$ cat src/rtl/hazard_scoreboard.sv
// Load-use / branch hazard scoreboard with E>M>W operand forwarding selects.
// Define HZ_FWD_EN to enable forwarding; otherwise RAW hazards on E/M/W stall decode.
module hazard_scoreboard #(
  parameter int REG_AW   = 3,
  parameter int LOAD_LAT = 1,
  parameter int BR_LAT   = 2
) (
  input  logic              clk,
  input  logic              reset,
  input  logic              valid_D,
  input  logic [REG_AW-1:0] srcA_D,
  input  logic [REG_AW-1:0] srcB_D,
  input  logic [REG_AW-1:0] dst_D,
  input  logic              regwrite_D,
  input  logic              load_D,
  input  logic              branch_D,
  input  logic [REG_AW-1:0] dst_E,
  input  logic              regwrite_E,
  input  logic [REG_AW-1:0] dst_M,
  input  logic              regwrite_M,
  input  logic [REG_AW-1:0] dst_W,
  input  logic              regwrite_W,
  output logic [1:0]        ForwardA,
  output logic [1:0]        ForwardB,
  output logic              stall_F,
  output logic              stall_D,
  output logic              flush_D,
  output logic              bubble_E
);

  localparam int unsigned NREG = 1 << REG_AW;

  typedef enum logic {IDLE, BR_WAIT} state_t;

  state_t     state;
  logic [3:0] bcnt;
  logic [2:0] cnt [NREG];
  logic       pend_a, pend_b, haz, ld_stall, issue, in_bw;

  assign pend_a   = (srcA_D != '0) && (cnt[srcA_D] != '0);
  assign pend_b   = (srcB_D != '0) && (cnt[srcB_D] != '0);
  assign ld_stall = valid_D && (pend_a || pend_b || haz);
  assign in_bw    = (state == BR_WAIT);
  assign issue    = valid_D && !ld_stall && (state == IDLE);

`ifdef HZ_FWD_EN
  function automatic logic [1:0] fwd(input logic [REG_AW-1:0] src);
    logic [1:0] sel;
    sel = 2'b00;
    if (src != '0) begin
      if (regwrite_E && dst_E == src)      sel = 2'b01;
      else if (regwrite_M && dst_M == src) sel = 2'b10;
      else if (regwrite_W && dst_W == src) sel = 2'b11;
    end
    return sel;
  endfunction

  always_comb begin
    ForwardA = fwd(srcA_D);
    ForwardB = fwd(srcB_D);
    haz      = 1'b0;
  end
`else
  // Without a bypass network any in-flight producer of a source is a hazard.
  function automatic logic raw(input logic [REG_AW-1:0] src);
    return (src != '0) &&
           ((regwrite_E && dst_E == src) ||
            (regwrite_M && dst_M == src) ||
            (regwrite_W && dst_W == src));
  endfunction

  always_comb begin
    ForwardA = '0;
    ForwardB = '0;
    haz      = raw(srcA_D) || raw(srcB_D);
  end
`endif

  // Load stall masks the branch flush: the held decode instruction must survive.
  always_comb begin
    stall_F  = ld_stall || (issue && branch_D) || in_bw;
    stall_D  = ld_stall;
    bubble_E = ld_stall;
    flush_D  = in_bw && !ld_stall;
  end

  always_ff @(posedge clk or posedge reset) begin
    if (reset) begin
      for (int unsigned r = 0; r < NREG; r++) cnt[r] <= '0;
      state <= IDLE;
      bcnt  <= '0;
    end else begin
      for (int unsigned r = 1; r < NREG; r++) begin
        if (issue && load_D && regwrite_D && dst_D == REG_AW'(r))
          cnt[r] <= 3'(LOAD_LAT);
        else if (cnt[r] != '0)
          cnt[r] <= cnt[r] - 3'd1;
      end
      case (state)
        IDLE: begin
          if (issue && branch_D) begin
            state <= BR_WAIT;
            bcnt  <= 4'(BR_LAT);
          end
        end
        BR_WAIT: begin
          bcnt <= bcnt - 4'd1;
          if (bcnt == 4'd1) state <= IDLE;
        end
        default: state <= IDLE;
      endcase
    end
  end

endmodule

$ cat config.mk
export PLATFORM = ihp-sg13g2
export DESIGN_NAME = hazard_scoreboard
export DESIGN_NICKNAME = d
export VERILOG_FILES = /design/src/rtl/hazard_scoreboard.sv
export SDC_FILE = /design/constraint.sdc
export NUM_CORES = 1
export LEC_CHECK = 0
export BUFFER_PORTS_ARGS = -buffer_cell sg13g2_buf_2
export CORE_ASPECT_RATIO = 1.5
export CORE_MARGIN = 22
export CORE_UTILIZATION = 51
export CTS_BUF_LIST = sg13g2_buf_16
export CTS_CLUSTER_DIAMETER = 150
export DETAILED_ROUTE_END_ITERATION = 8
export PLACE_DENSITY_LB_ADDON = 0.3
export SYNTH_ARGS = -nofsm -noshare
export SYNTH_HDL_FRONTEND = slang
export SYNTH_SLANG_ARGS = --single-unit
$ cat constraint.sdc
create_clock -name clk -period 1.7 [get_ports clk]
set_clock_uncertainty 0.2 [all_clocks]
set_input_delay 0.34 -clock clk [delete_from_list [all_inputs] [get_ports clk]]
set_output_delay 0.34 -clock clk [all_outputs]
set_load 0.005 [all_outputs]
==> flow_metrics.tcl, run 1 <==
set metrics [dict create \
    input_output_buffers 30 \
    ioPinCount 35 \
    detailedPlacementHpwl_um 4650 \
    critPathMaxStageDelay_ns 0.16 \
    maxCapViolCount 0 \
    synthesized_area_per_cell_um2 15.9 \
    fanout_violations 0 \
    first_pass_grt_wire_length_um 9550 \
    finalWeightedCongestion 0.544 \
    failing_checks "setup timing" \
    ctsLongestPathBuffers 2 \
    worstSetupStartpoint "dst_W[0]" \
    grt_start_max_net_pins 9 \
    route.final.wire_length_um 6030 \
    slowest_stage "sg13g2_nand4_1" \
    layout.filler_cells 276 \
    finalNetCount 306 \
    rows 24 \
    powerDensity_nw_per_um2 501 \
    critical_path_arrival_ns 1.43 \
    numCtsBuffers 5 \
    peakVddDrop_mv 17.1 \
    post_drt_wl_per_cell_um 21.6 \
    dr.pass1.iters 4 \
    grt_pass1_vias 1577 \
    rsz0062_at_grt "yes" \
    cts_tree "built" \
    whs_ns 0.125 \
    count_of_h_tree_levels_built_during_cts 2 \
    finalHoldViolations 0 \
    num_antenna_cells 0 \
    pre_cts_slack_ns -0.273 \
    leakage_nw 133 \
    ys_seq_area_share_pct 41.8 \
    synth_area_um2 3050 \
    dominantRegCellSynth "sg13g2_dfrbpq_1" \
    finalMaxSlewViolations 0 \
    global_route.overflow_total 0 \
    max_freq_mhz 509 \
    layout-area-overhead-vs-synth_pct 34.3 \
    hp-start "bcnt[2]" \
    fp.dieW_um 107 \
    initial_utilization_pct 53.4 \
    design_power_total_mw 2.05 \
    post_synth_num_cell_types 33 \
    finalCriticalPeriod_ns 1.97 \
    synth.most_common_cell "sg13g2_dfrbpq_1" \
    final_cell_area_um2 4090 \
    synthesis.yosys.warnings 1 \
    critical_path.cell_chain "buf_2 > xnor2_1 > and4_1 > nor4_2 > nand4_1 > a221oi_1 > buf_2 > nand2b_1 > a21o_1 > buf_2" \
    cp.required_ns 1.16 \
    ys_seq_elements 26 \
    n_tap_cell 0 \
    vias 1593 \
    r2r_start "cnt[3]" \
    final_layout_size_suffix_gt1_share_pct 21.5 \
    netlist.top_cell.by_area "sg13g2_dfrbpq_1" \
    post_synth_inst_count 192 \
    global_route.usage.total_pct 5.82 \
    crit_path_start_kind "primary input" \
    critPathCaptureType "primary output" \
    tightestPinTransition_ns 0.227 \
    post-route-drc-count 0 \
    synth.cells.most_frequent "sg13g2_dfrbpq_1, sg13g2_xnor2_1, sg13g2_nor2_1" \
    routed_via_density 5.71 \
    clk_pin_slew_worst_paths_ns 0.02 \
    setup_slack_ns -0.266 \
    timing_worst_setup_path_type "primary input to primary output" \
    clk_latency_ns 0.13 \
    coreArea_um2 5700 \
    cell_mode_on_critical_path "sg13g2_buf_2" \
    yosys-top-cells-area "sg13g2_dfrbpq_1, sg13g2_xnor2_1, sg13g2_nand4_1" \
    critical_path.max_fanout 4 \
    clock_tree.root_cell "sg13g2_buf_16" \
    drt_iter0_markers 86 \
    fp.dieH_um 139 \
    post-route-period-util_pct 116 \
    cts_hold_buf 0 \
    cts.sinks 26 \
    dpl-instance-area_um2 3600 \
    antenna_found_initial 0 \
    synth_top_area_share_pct 41.8 \
    hold_class "flop to flop" \
    final-setup-viol-count 25 \
    die-area_um2 14900 \
    route.antenna.remaining_nets 0 \
    run_status "finished, violations left" \
    worst_slew_margin_rel_pct 90.9 \
]
-- worst max-delay path, delay by kind of cell --
family,cells,cell delay (ns)
compound gates,2,0.27
xor+xnor,1,0.09
buf+inv,3,0.31
simple gates,4,0.43
-- metrics by stage --
| step | utilization [%] | instances | TNS, ns |
|---|---|---|---|
| 3_3_place_gp | 63.0 | 263 | -4.58 |
| 3_5_place_dp | 63.0 | 263 | -5.25 |
| 4_1_cts | 70.3 | 277 | -1.77 |
| 6_report | 71.7 | 279 | -4.86 |
| 2_1_floorplan | - | 195 | -0.0148 |
| 5_1_grt | 71.7 | 279 | -7.99 |
-- sequential cells by signal (all words and copies together), names as in the netlist --
signal  flops
cnt        21
in_bw       1
bcnt        4
-- area by class of cell --
class / count / area, um2 / share of cell area, %
multi-input cells: 148 / 1630 / 39.7
clock buffers: 5 / 227 / 5.54
inverters: 6 / 32.7 / 0.798
clock inverters: 2 / 10.9 / 0.266
flip-flops and latches: 26 / 1280 / 31.2
tie cells: 4 / 29.0 / 0.710
repair buffers: 88 / 891 / 21.8
-- cell families (layout without fill, tap and decap cells) --
logic type,count (synthesis),in the layout,synth area share (%)
other,1,4,0.238
DFF,26,26,41.8
muxes,3,3,2.44
xor gates and xnor gates,19,19,9.05
and+or+nand+nor,90,90,28.5
AOI/OAI and AO/OA,36,36,12.4
buffers and inverters,17,101,5.54
-- layout by cell type, fill, tap and decap left out --
master and count:
sg13g2_a21oi_1 3, sg13g2_a21oi_2 5, sg13g2_nor2_2 2, sg13g2_tielo 4
sg13g2_mux2_1 2, sg13g2_nand3_1 3, sg13g2_buf_8 7, sg13g2_and3_2 2
sg13g2_nand2b_1 8, sg13g2_dfrbpq_1 25, sg13g2_o21ai_1 13, sg13g2_buf_16 7
sg13g2_buf_1 48, sg13g2_nand3b_1 1, sg13g2_mux4_1 1, sg13g2_nor4_2 1
sg13g2_buf_4 1, sg13g2_or3_1 3, sg13g2_a22oi_1 5, sg13g2_a21o_1 9
sg13g2_nand2_1 12, sg13g2_buf_2 30, sg13g2_and4_1 2, sg13g2_dfrbpq_2 1
sg13g2_nor3_2 4, sg13g2_nor2_1 14, sg13g2_or2_1 2, sg13g2_and2_1 6
sg13g2_nor3_1 4, sg13g2_nor2b_1 12, sg13g2_and3_1 1, sg13g2_nor4_1 1
sg13g2_xnor2_1 17, sg13g2_nand4_1 12, sg13g2_inv_1 8, sg13g2_xor2_1 2
sg13g2_a221oi_1 1
-- worst paths after layout --
kind / to / slack, ns / cells after the start
setup / recovery: stall_F / -0.27 / 10
hold / removal: bcnt[2] / 0.13 / 2
hold reg to reg: bcnt[2] / 0.13 / 2
min in group asynchronous: cnt[16] / 0.33 / 2
setup reg to reg: cnt[15] / -0.22 / 12
max in group asynchronous: cnt[12] / 0.68 / 3
-- where the power goes --
group / switching, mW / internal, mW
clock: 0.171 / 0.432
sequential: 0.0421 / 0.964
combinational: 0.191 / 0.248
total: 0.405 / 1.64
-- per-layer routing --
layer / track usage (%) / routed length [um] / up-vias
Metal1: - / - / 859
Metal2: 16.6 / 3460 / 694
Metal3: 7.69 / 2300 / 40
Metal4: 0 / 274 / 0
Metal5: 0 / 0 / -
-- repair_timing --
action,CTS,global route
setup buffers,7,2
setup endpoints to repair,22,30
hold endpoints to repair,0,0
pin swaps,17,10
gates resized for setup,15,12
(Power assumes the default switching activity.)
==> inputs of run 2 (changes only) <==
--- a/config.mk
+++ b/config.mk
@@ -6,10 +6,8 @@
 export NUM_CORES = 1
 export LEC_CHECK = 0
 export BUFFER_PORTS_ARGS = -buffer_cell sg13g2_buf_2
-export CORE_ASPECT_RATIO = 1.5
 export CORE_MARGIN = 22
-export CORE_UTILIZATION = 51
-export CTS_BUF_LIST = sg13g2_buf_16
+export CORE_UTILIZATION = 56
 export CTS_CLUSTER_DIAMETER = 150
 export DETAILED_ROUTE_END_ITERATION = 8
 export PLACE_DENSITY_LB_ADDON = 0.3
==> constraint.sdc (replaced) <==
create_clock -name clk -period 2.3 [get_ports clk]
set_clock_uncertainty 0.2 [all_clocks]
set_input_delay 0.46 -clock clk [delete_from_list [all_inputs] [get_ports clk]]
set_output_delay 0.46 -clock clk [all_outputs]
set_load 0.005 [all_outputs]
==> run 2 against run 1 <==
The flow now finishes without violations. Sequential power decreased by 26%. Worst hold slack lost 0.024 ns. Largest power group unchanged. Critical path depth unchanged. Combinational power decreased by 47%. Sequential share of layout area grew 6.7 points. Via count is 10% lower. Critical endpoint unchanged. Cell count fell by 17%. Core utilization is 7.9 points lower. Setup slack better by 0.35 ns. Total power down 43%.
==> flow_metrics.tcl, run 2 (synthesis gave the netlist of run 1 again) <==
set metrics [dict create \
    run_status "completed" \
    dpl-instance-area_um2 3260 \
    final-setup-viol-count 0 \
    detailedPlacementHpwl_um 4540 \
    peakVddDrop_mv 1.74 \
    input_output_buffers 30 \
    critical_path_arrival_ns 1.55 \
    rows 19 \
    layout-area-overhead-vs-synth_pct 10.5 \
    routed_via_density 6.21 \
    max_freq_mhz 452 \
    global_route.usage.total_pct 5.62 \
    finalMaxSlewViolations 0 \
    powerDensity_nw_per_um2 344 \
    clk_pin_slew_worst_paths_ns 0.05 \
    num_antenna_cells 0 \
    finalHoldViolations 0 \
    ctsLongestPathBuffers 2 \
    leakage_nw 135 \
    hold_class "flop to flop" \
    finalWeightedCongestion 0.566 \
    critical_path.max_fanout 8 \
    dr.pass1.iters 4 \
    initial_utilization_pct 57.8 \
    clock_tree.root_cell "sg13g2_buf_4" \
    post-route-drc-count 0 \
    coreArea_um2 5270 \
    worst_slew_margin_rel_pct 91.0 \
    max_reg_flops 21 \
    maxCapViolCount 0 \
    route.antenna.remaining_nets 0 \
    cts_tree "built" \
    post-route-period-util_pct 96.2 \
    critPathCaptureType "primary output" \
    count_of_h_tree_levels_built_during_cts 2 \
    layout.filler_cells 282 \
    final_layout_size_suffix_gt1_share_pct 19.0 \
    tightestPinTransition_ns 0.225 \
    fanout_violations 0 \
    clk_latency_ns 0.19 \
    grt_start_max_net_pins 9 \
    global_route.overflow_total 0 \
    route.final.wire_length_um 5500 \
    final_core_utilization_pct 63.8 \
    die-area_um2 13900 \
    finalCriticalPeriod_ns 2.21 \
    antenna_found_initial 0 \
    layout.cells.most_common_list "sg13g2_buf_2, sg13g2_dfrbpq_1, sg13g2_xnor2_1" \
    first_pass_grt_wire_length_um 8940 \
    drt_iter0_markers 56 \
    final_cell_area_um2 3370 \
    largest_register "cnt" \
    cts.sinks 26 \
    post_drt_wl_per_cell_um 23.8 \
    ioPinCount 35 \
    n_tap_cell 0 \
    timing.setup.tns_ns 0 \
    vias 1434 \
    whs_ns 0.102 \
    cp.required_ns 1.64 \
    numCtsBuffers 5 \
    fp.dieH_um 118 \
    fp.dieW_um 118 \
    finalNetCount 258 \
    rsz0062_at_grt "no" \
    final_common_cell "sg13g2_buf_2" \
    grt_pass1_vias 1503 \
    crit_path_start_kind "primary input" \
    timing_worst_setup_path_type "primary input to primary output" \
]
[run 2: where the power goes]
part | total, mW | switching, mW | internal, mW
sequential | 0.750 | 0.0425 | 0.707
clock | 0.176 | 0.0925 | 0.0830
combinational | 0.234 | 0.107 | 0.126
[run 2: cell type report]
class                      count  area [um2]  share of cell area (%)
multi-input combinational    148        1600                    47.4
inverter                       6        32.7                   0.970
tie                            4        29.0                   0.863
sequential                    26        1270                    37.8
clock buffer                   5        72.6                    2.16
timing repair buffer          40         350                    10.4
clock inverter                 2        10.9                   0.323
[run 2: worst max-delay path, stage by stage]
cell and delay, ns:
sg13g2_buf_2 0.10, sg13g2_xnor2_1 0.13, sg13g2_nand4_1 0.09, sg13g2_nand4_1 0.14
sg13g2_and2_1 0.11, sg13g2_a221oi_1 0.14, sg13g2_buf_2 0.12, sg13g2_nand2b_1 0.06
sg13g2_a21o_1 0.12, sg13g2_buf_2 0.08
[run 2: stage by stage]
| stage | setup WS [ns] | total power, mW | instances |
|---|---|---|---|
| after floorplan | 0.319 | 0.918 | 195 |
| after global placement | 0.0811 | 0.973 | 222 |
| after detailed placement | -0.00661 | 0.988 | 222 |
| after CTS | 0.0789 | 1.17 | 231 |
| after global routing | 0.0146 | 1.21 | 231 |
| final | 0.0864 | 1.16 | 231 |
[run 2: final timing paths]
kind | startpoint | endpoint | slack (ns) | cells past startpoint
max | srcA_D[0] | stall_F | 0.09 | 10
min | cnt[20] | cnt[20] | 0.10 | 2
max reg2reg | cnt[3] | cnt[4] | 0.30 | 11
min reg2reg | cnt[20] | cnt[20] | 0.10 | 2
max in group asynchronous | reset | bcnt[1] | 1.22 | 3
min in group asynchronous | reset | cnt[17] | 0.39 | 2
[run 2: metal layers]
layer | vias up | track usage [%] | share of wire, % | wire length, um
Metal5 | - | 0 | 0 | 0
Metal2 | 650 | 13.9 | 51 | 2800
Metal1 | 762 | - | - | -
Metal3 | 22 | 9.14 | 47 | 2570
Metal4 | 0 | 0.0690 | 2.3 | 127
[run 2: what timing repair did]
| item | CTS | global route |
|---|---|---|
| hold buffers | 0 | 0 |
| pin swaps | 1 | 1 |
| setup buffers | 2 | 0 |
| setup endpoints to repair | 1 | 1 |
| cloned | 0 | 0 |
| gates resized for setup | 0 | 2 |
==> inputs of run 3 (changes only) <==
--- a/config.mk
+++ b/config.mk
@@ -5,7 +5,9 @@
 export SDC_FILE = /design/constraint.sdc
 export NUM_CORES = 1
 export LEC_CHECK = 0
+export ABC_AREA = 1
 export BUFFER_PORTS_ARGS = -buffer_cell sg13g2_buf_2
+export CORE_ASPECT_RATIO = 1.5
 export CORE_MARGIN = 22
 export CORE_UTILIZATION = 56
 export CTS_CLUSTER_DIAMETER = 150
==> run 3 against run 2 <==
Clock-buffer cell count stayed put. First-iteration DRC count is 21% higher. Global-route usage grew 0.28 points. Register-to-register slack improved by 0.38 ns. Combinational power is 21% higher. Largest power group unchanged.
==> flow_metrics.tcl, run 3 <==
set metrics [dict create \
    run_status "completed" \
    cts.repair.resized 0 \
    post_synth_inst_count 274 \
    final_common_cell "sg13g2_nand2_1" \
    clk_latency_ns 0.19 \
    grt_start_max_net_pins 9 \
    synth.most_common_cell "sg13g2_nand2_1" \
    cts.sinks 26 \
    largest_register "cnt" \
    post-route-period-util_pct 92.2 \
    timing.setup.tns_ns 0 \
    netlist.top_cell.by_area "sg13g2_dfrbpq_1" \
    critPathCaptureType "primary output" \
    finalMaxSlewViolations 0 \
    critPathMaxStageDelay_ns 0.12 \
    rsz0062_at_grt "no" \
    cp.required_ns 1.64 \
    coreArea_um2 6030 \
    first_pass_grt_wire_length_um 9580 \
    synth.cells.most_frequent "sg13g2_nand2_1, sg13g2_nor2_1, sg13g2_inv_1" \
    post_synth_num_cell_types 23 \
    dpl-instance-area_um2 3670 \
    maxCapViolCount 0 \
    dominantRegCellSynth "sg13g2_dfrbpq_1" \
    ys_seq_area_share_pct 37.1 \
    route.antenna.remaining_nets 0 \
    synthesis.yosys.warnings 1 \
    final_cell_area_um2 3750 \
    count_of_h_tree_levels_built_during_cts 2 \
    clk_pin_slew_worst_paths_ns 0.05 \
    cts_hold_buf 0 \
    ys_seq_elements 26 \
    worst_slew_margin_rel_pct 91.0 \
    tightestPinTransition_ns 0.225 \
    initial_utilization_pct 56.9 \
    finalHoldViolations 0 \
    slowest_stage "sg13g2_nand3_1" \
    critical_path.cell_chain "buf_2 > nand2_1 > nor2_1 > nor2_1 > nand2_1 > nand2_1 > nand2_1 > nand2_2 > nor2_2 > nand3_1 > nand2_2 > or2_1 > buf_2" \
    setup_slack_ns 0.180 \
    routed_via_density 5.45 \
    fanout_violations 0 \
    max_reg_flops 21 \
    hold_class "flop to flop" \
    leakage_nw 155 \
    num_antenna_cells 0 \
    clock_tree.root_cell "sg13g2_buf_4" \
    finalNetCount 338 \
    crit_path_start_kind "primary input" \
    global_route.usage.total_pct 5.90 \
    synth_area_um2 3430 \
    rows 25 \
    grt_pass1_vias 1603 \
    dr.pass1.iters 4 \
    post_drt_wl_per_cell_um 19.5 \
    max_freq_mhz 472 \
    peakVddDrop_mv 2.79 \
    timing_worst_setup_path_type "primary input to primary output" \
    input_output_buffers 30 \
    final_layout_size_suffix_gt1_share_pct 21.2 \
    post-route-drc-count 0 \
    layout.cells.most_common_list "sg13g2_nand2_1, sg13g2_nor2_1, sg13g2_inv_1" \
    antenna_found_initial 0 \
    vias 1696 \
    layout-area-overhead-vs-synth_pct 9.20 \
    post-cts-setup-buffers 0 \
    global_route.overflow_total 0 \
    ioPinCount 35 \
    r2r_start "cnt[12]" \
    detailedPlacementHpwl_um 4980 \
    finalWeightedCongestion 0.518 \
    ctsLongestPathBuffers 2 \
    pre_cts_slack_ns 0.186 \
    yosys-top-cells-area "sg13g2_dfrbpq_1, sg13g2_nand2_1, sg13g2_nor2_1" \
    cell_mode_on_critical_path "sg13g2_nand2_1" \
    finalCriticalPeriod_ns 2.12 \
    fp.dieH_um 140 \
    critical_path.max_fanout 7 \
    n_tap_cell 0 \
    critical_path_arrival_ns 1.46 \
    numCtsBuffers 5 \
    worstSetupStartpoint "srcA_D[0]" \
    fp.dieW_um 108 \
    route.final.wire_length_um 6050 \
    die-area_um2 15100 \
    powerDensity_nw_per_um2 322 \
    final-setup-viol-count 0 \
    synthesized_area_per_cell_um2 12.5 \
    cts_tree "built" \
    synth_top_area_share_pct 37.1 \
    drt_iter0_markers 68 \
    hp-start "bcnt[3]" \
]
==> run 3: through the flow <==
stage               total power [mW]  utilization (%)  cells  hold slack (ns)
CTS                             1.21             62.1    311            0.135
global route                    1.27             62.1    311            0.158
global placement                1.03             60.8    304            0.118
floorplan                      0.956                -    277           0.0945
finish                          1.21             62.1    311            0.134
detailed placement              1.04             60.8    304            0.122
==> run 3: routing by layer <==
metal	GRT usage (%)	vias to the layer above	wire [um]
Metal5	0	-	0
Metal4	0	0	194
Metal3	7.82	32	2350
Metal2	16.7	737	3510
Metal1	-	927	-
==> run 3: cell families after synthesis <==
family,synth area share [%]
other cells,0.211
flops,37.1
xor+xnor,5.92
compound gates,3.44
simple gates,44.2
buf+inv,9.09
==> run 3: layout make-up <==
class                           count  area [um2]
Fill cell                         356        2280
Multi-Input combinational cell    201        1840
Sequential cell                    26        1270
Timing Repair Buffer               36         316
Inverter                           37         207
Clock buffer                        5        72.6
Tie cell                            4        29.0
Clock inverter                      2        10.9
==> run 3: where the power goes <==
| part | internal [mW] | switching, mW |
|---|---|---|
| Clock | 0.0830 | 0.0929 |
| Combinational | 0.126 | 0.158 |
| Sequential | 0.703 | 0.0441 |
| Total | 0.911 | 0.295 |
==> run 3: final timing paths <==
path,slack [ns],cells after the start,to
min in group asynchronous,0.36,2,cnt[17]
max in group asynchronous,1.02,4,cnt[11]
hold reg to reg,0.13,2,bcnt[3]
setup reg to reg,0.68,13,cnt[16]
setup / recovery,0.18,13,stall_F
hold / removal,0.13,2,bcnt[3]
==> run 3: worst max-delay path, delay by kind of cell <==
kind,cells,cell delay [ns]
buffers and inverters,2,0.18
AND/OR/NAND/NOR,11,0.82
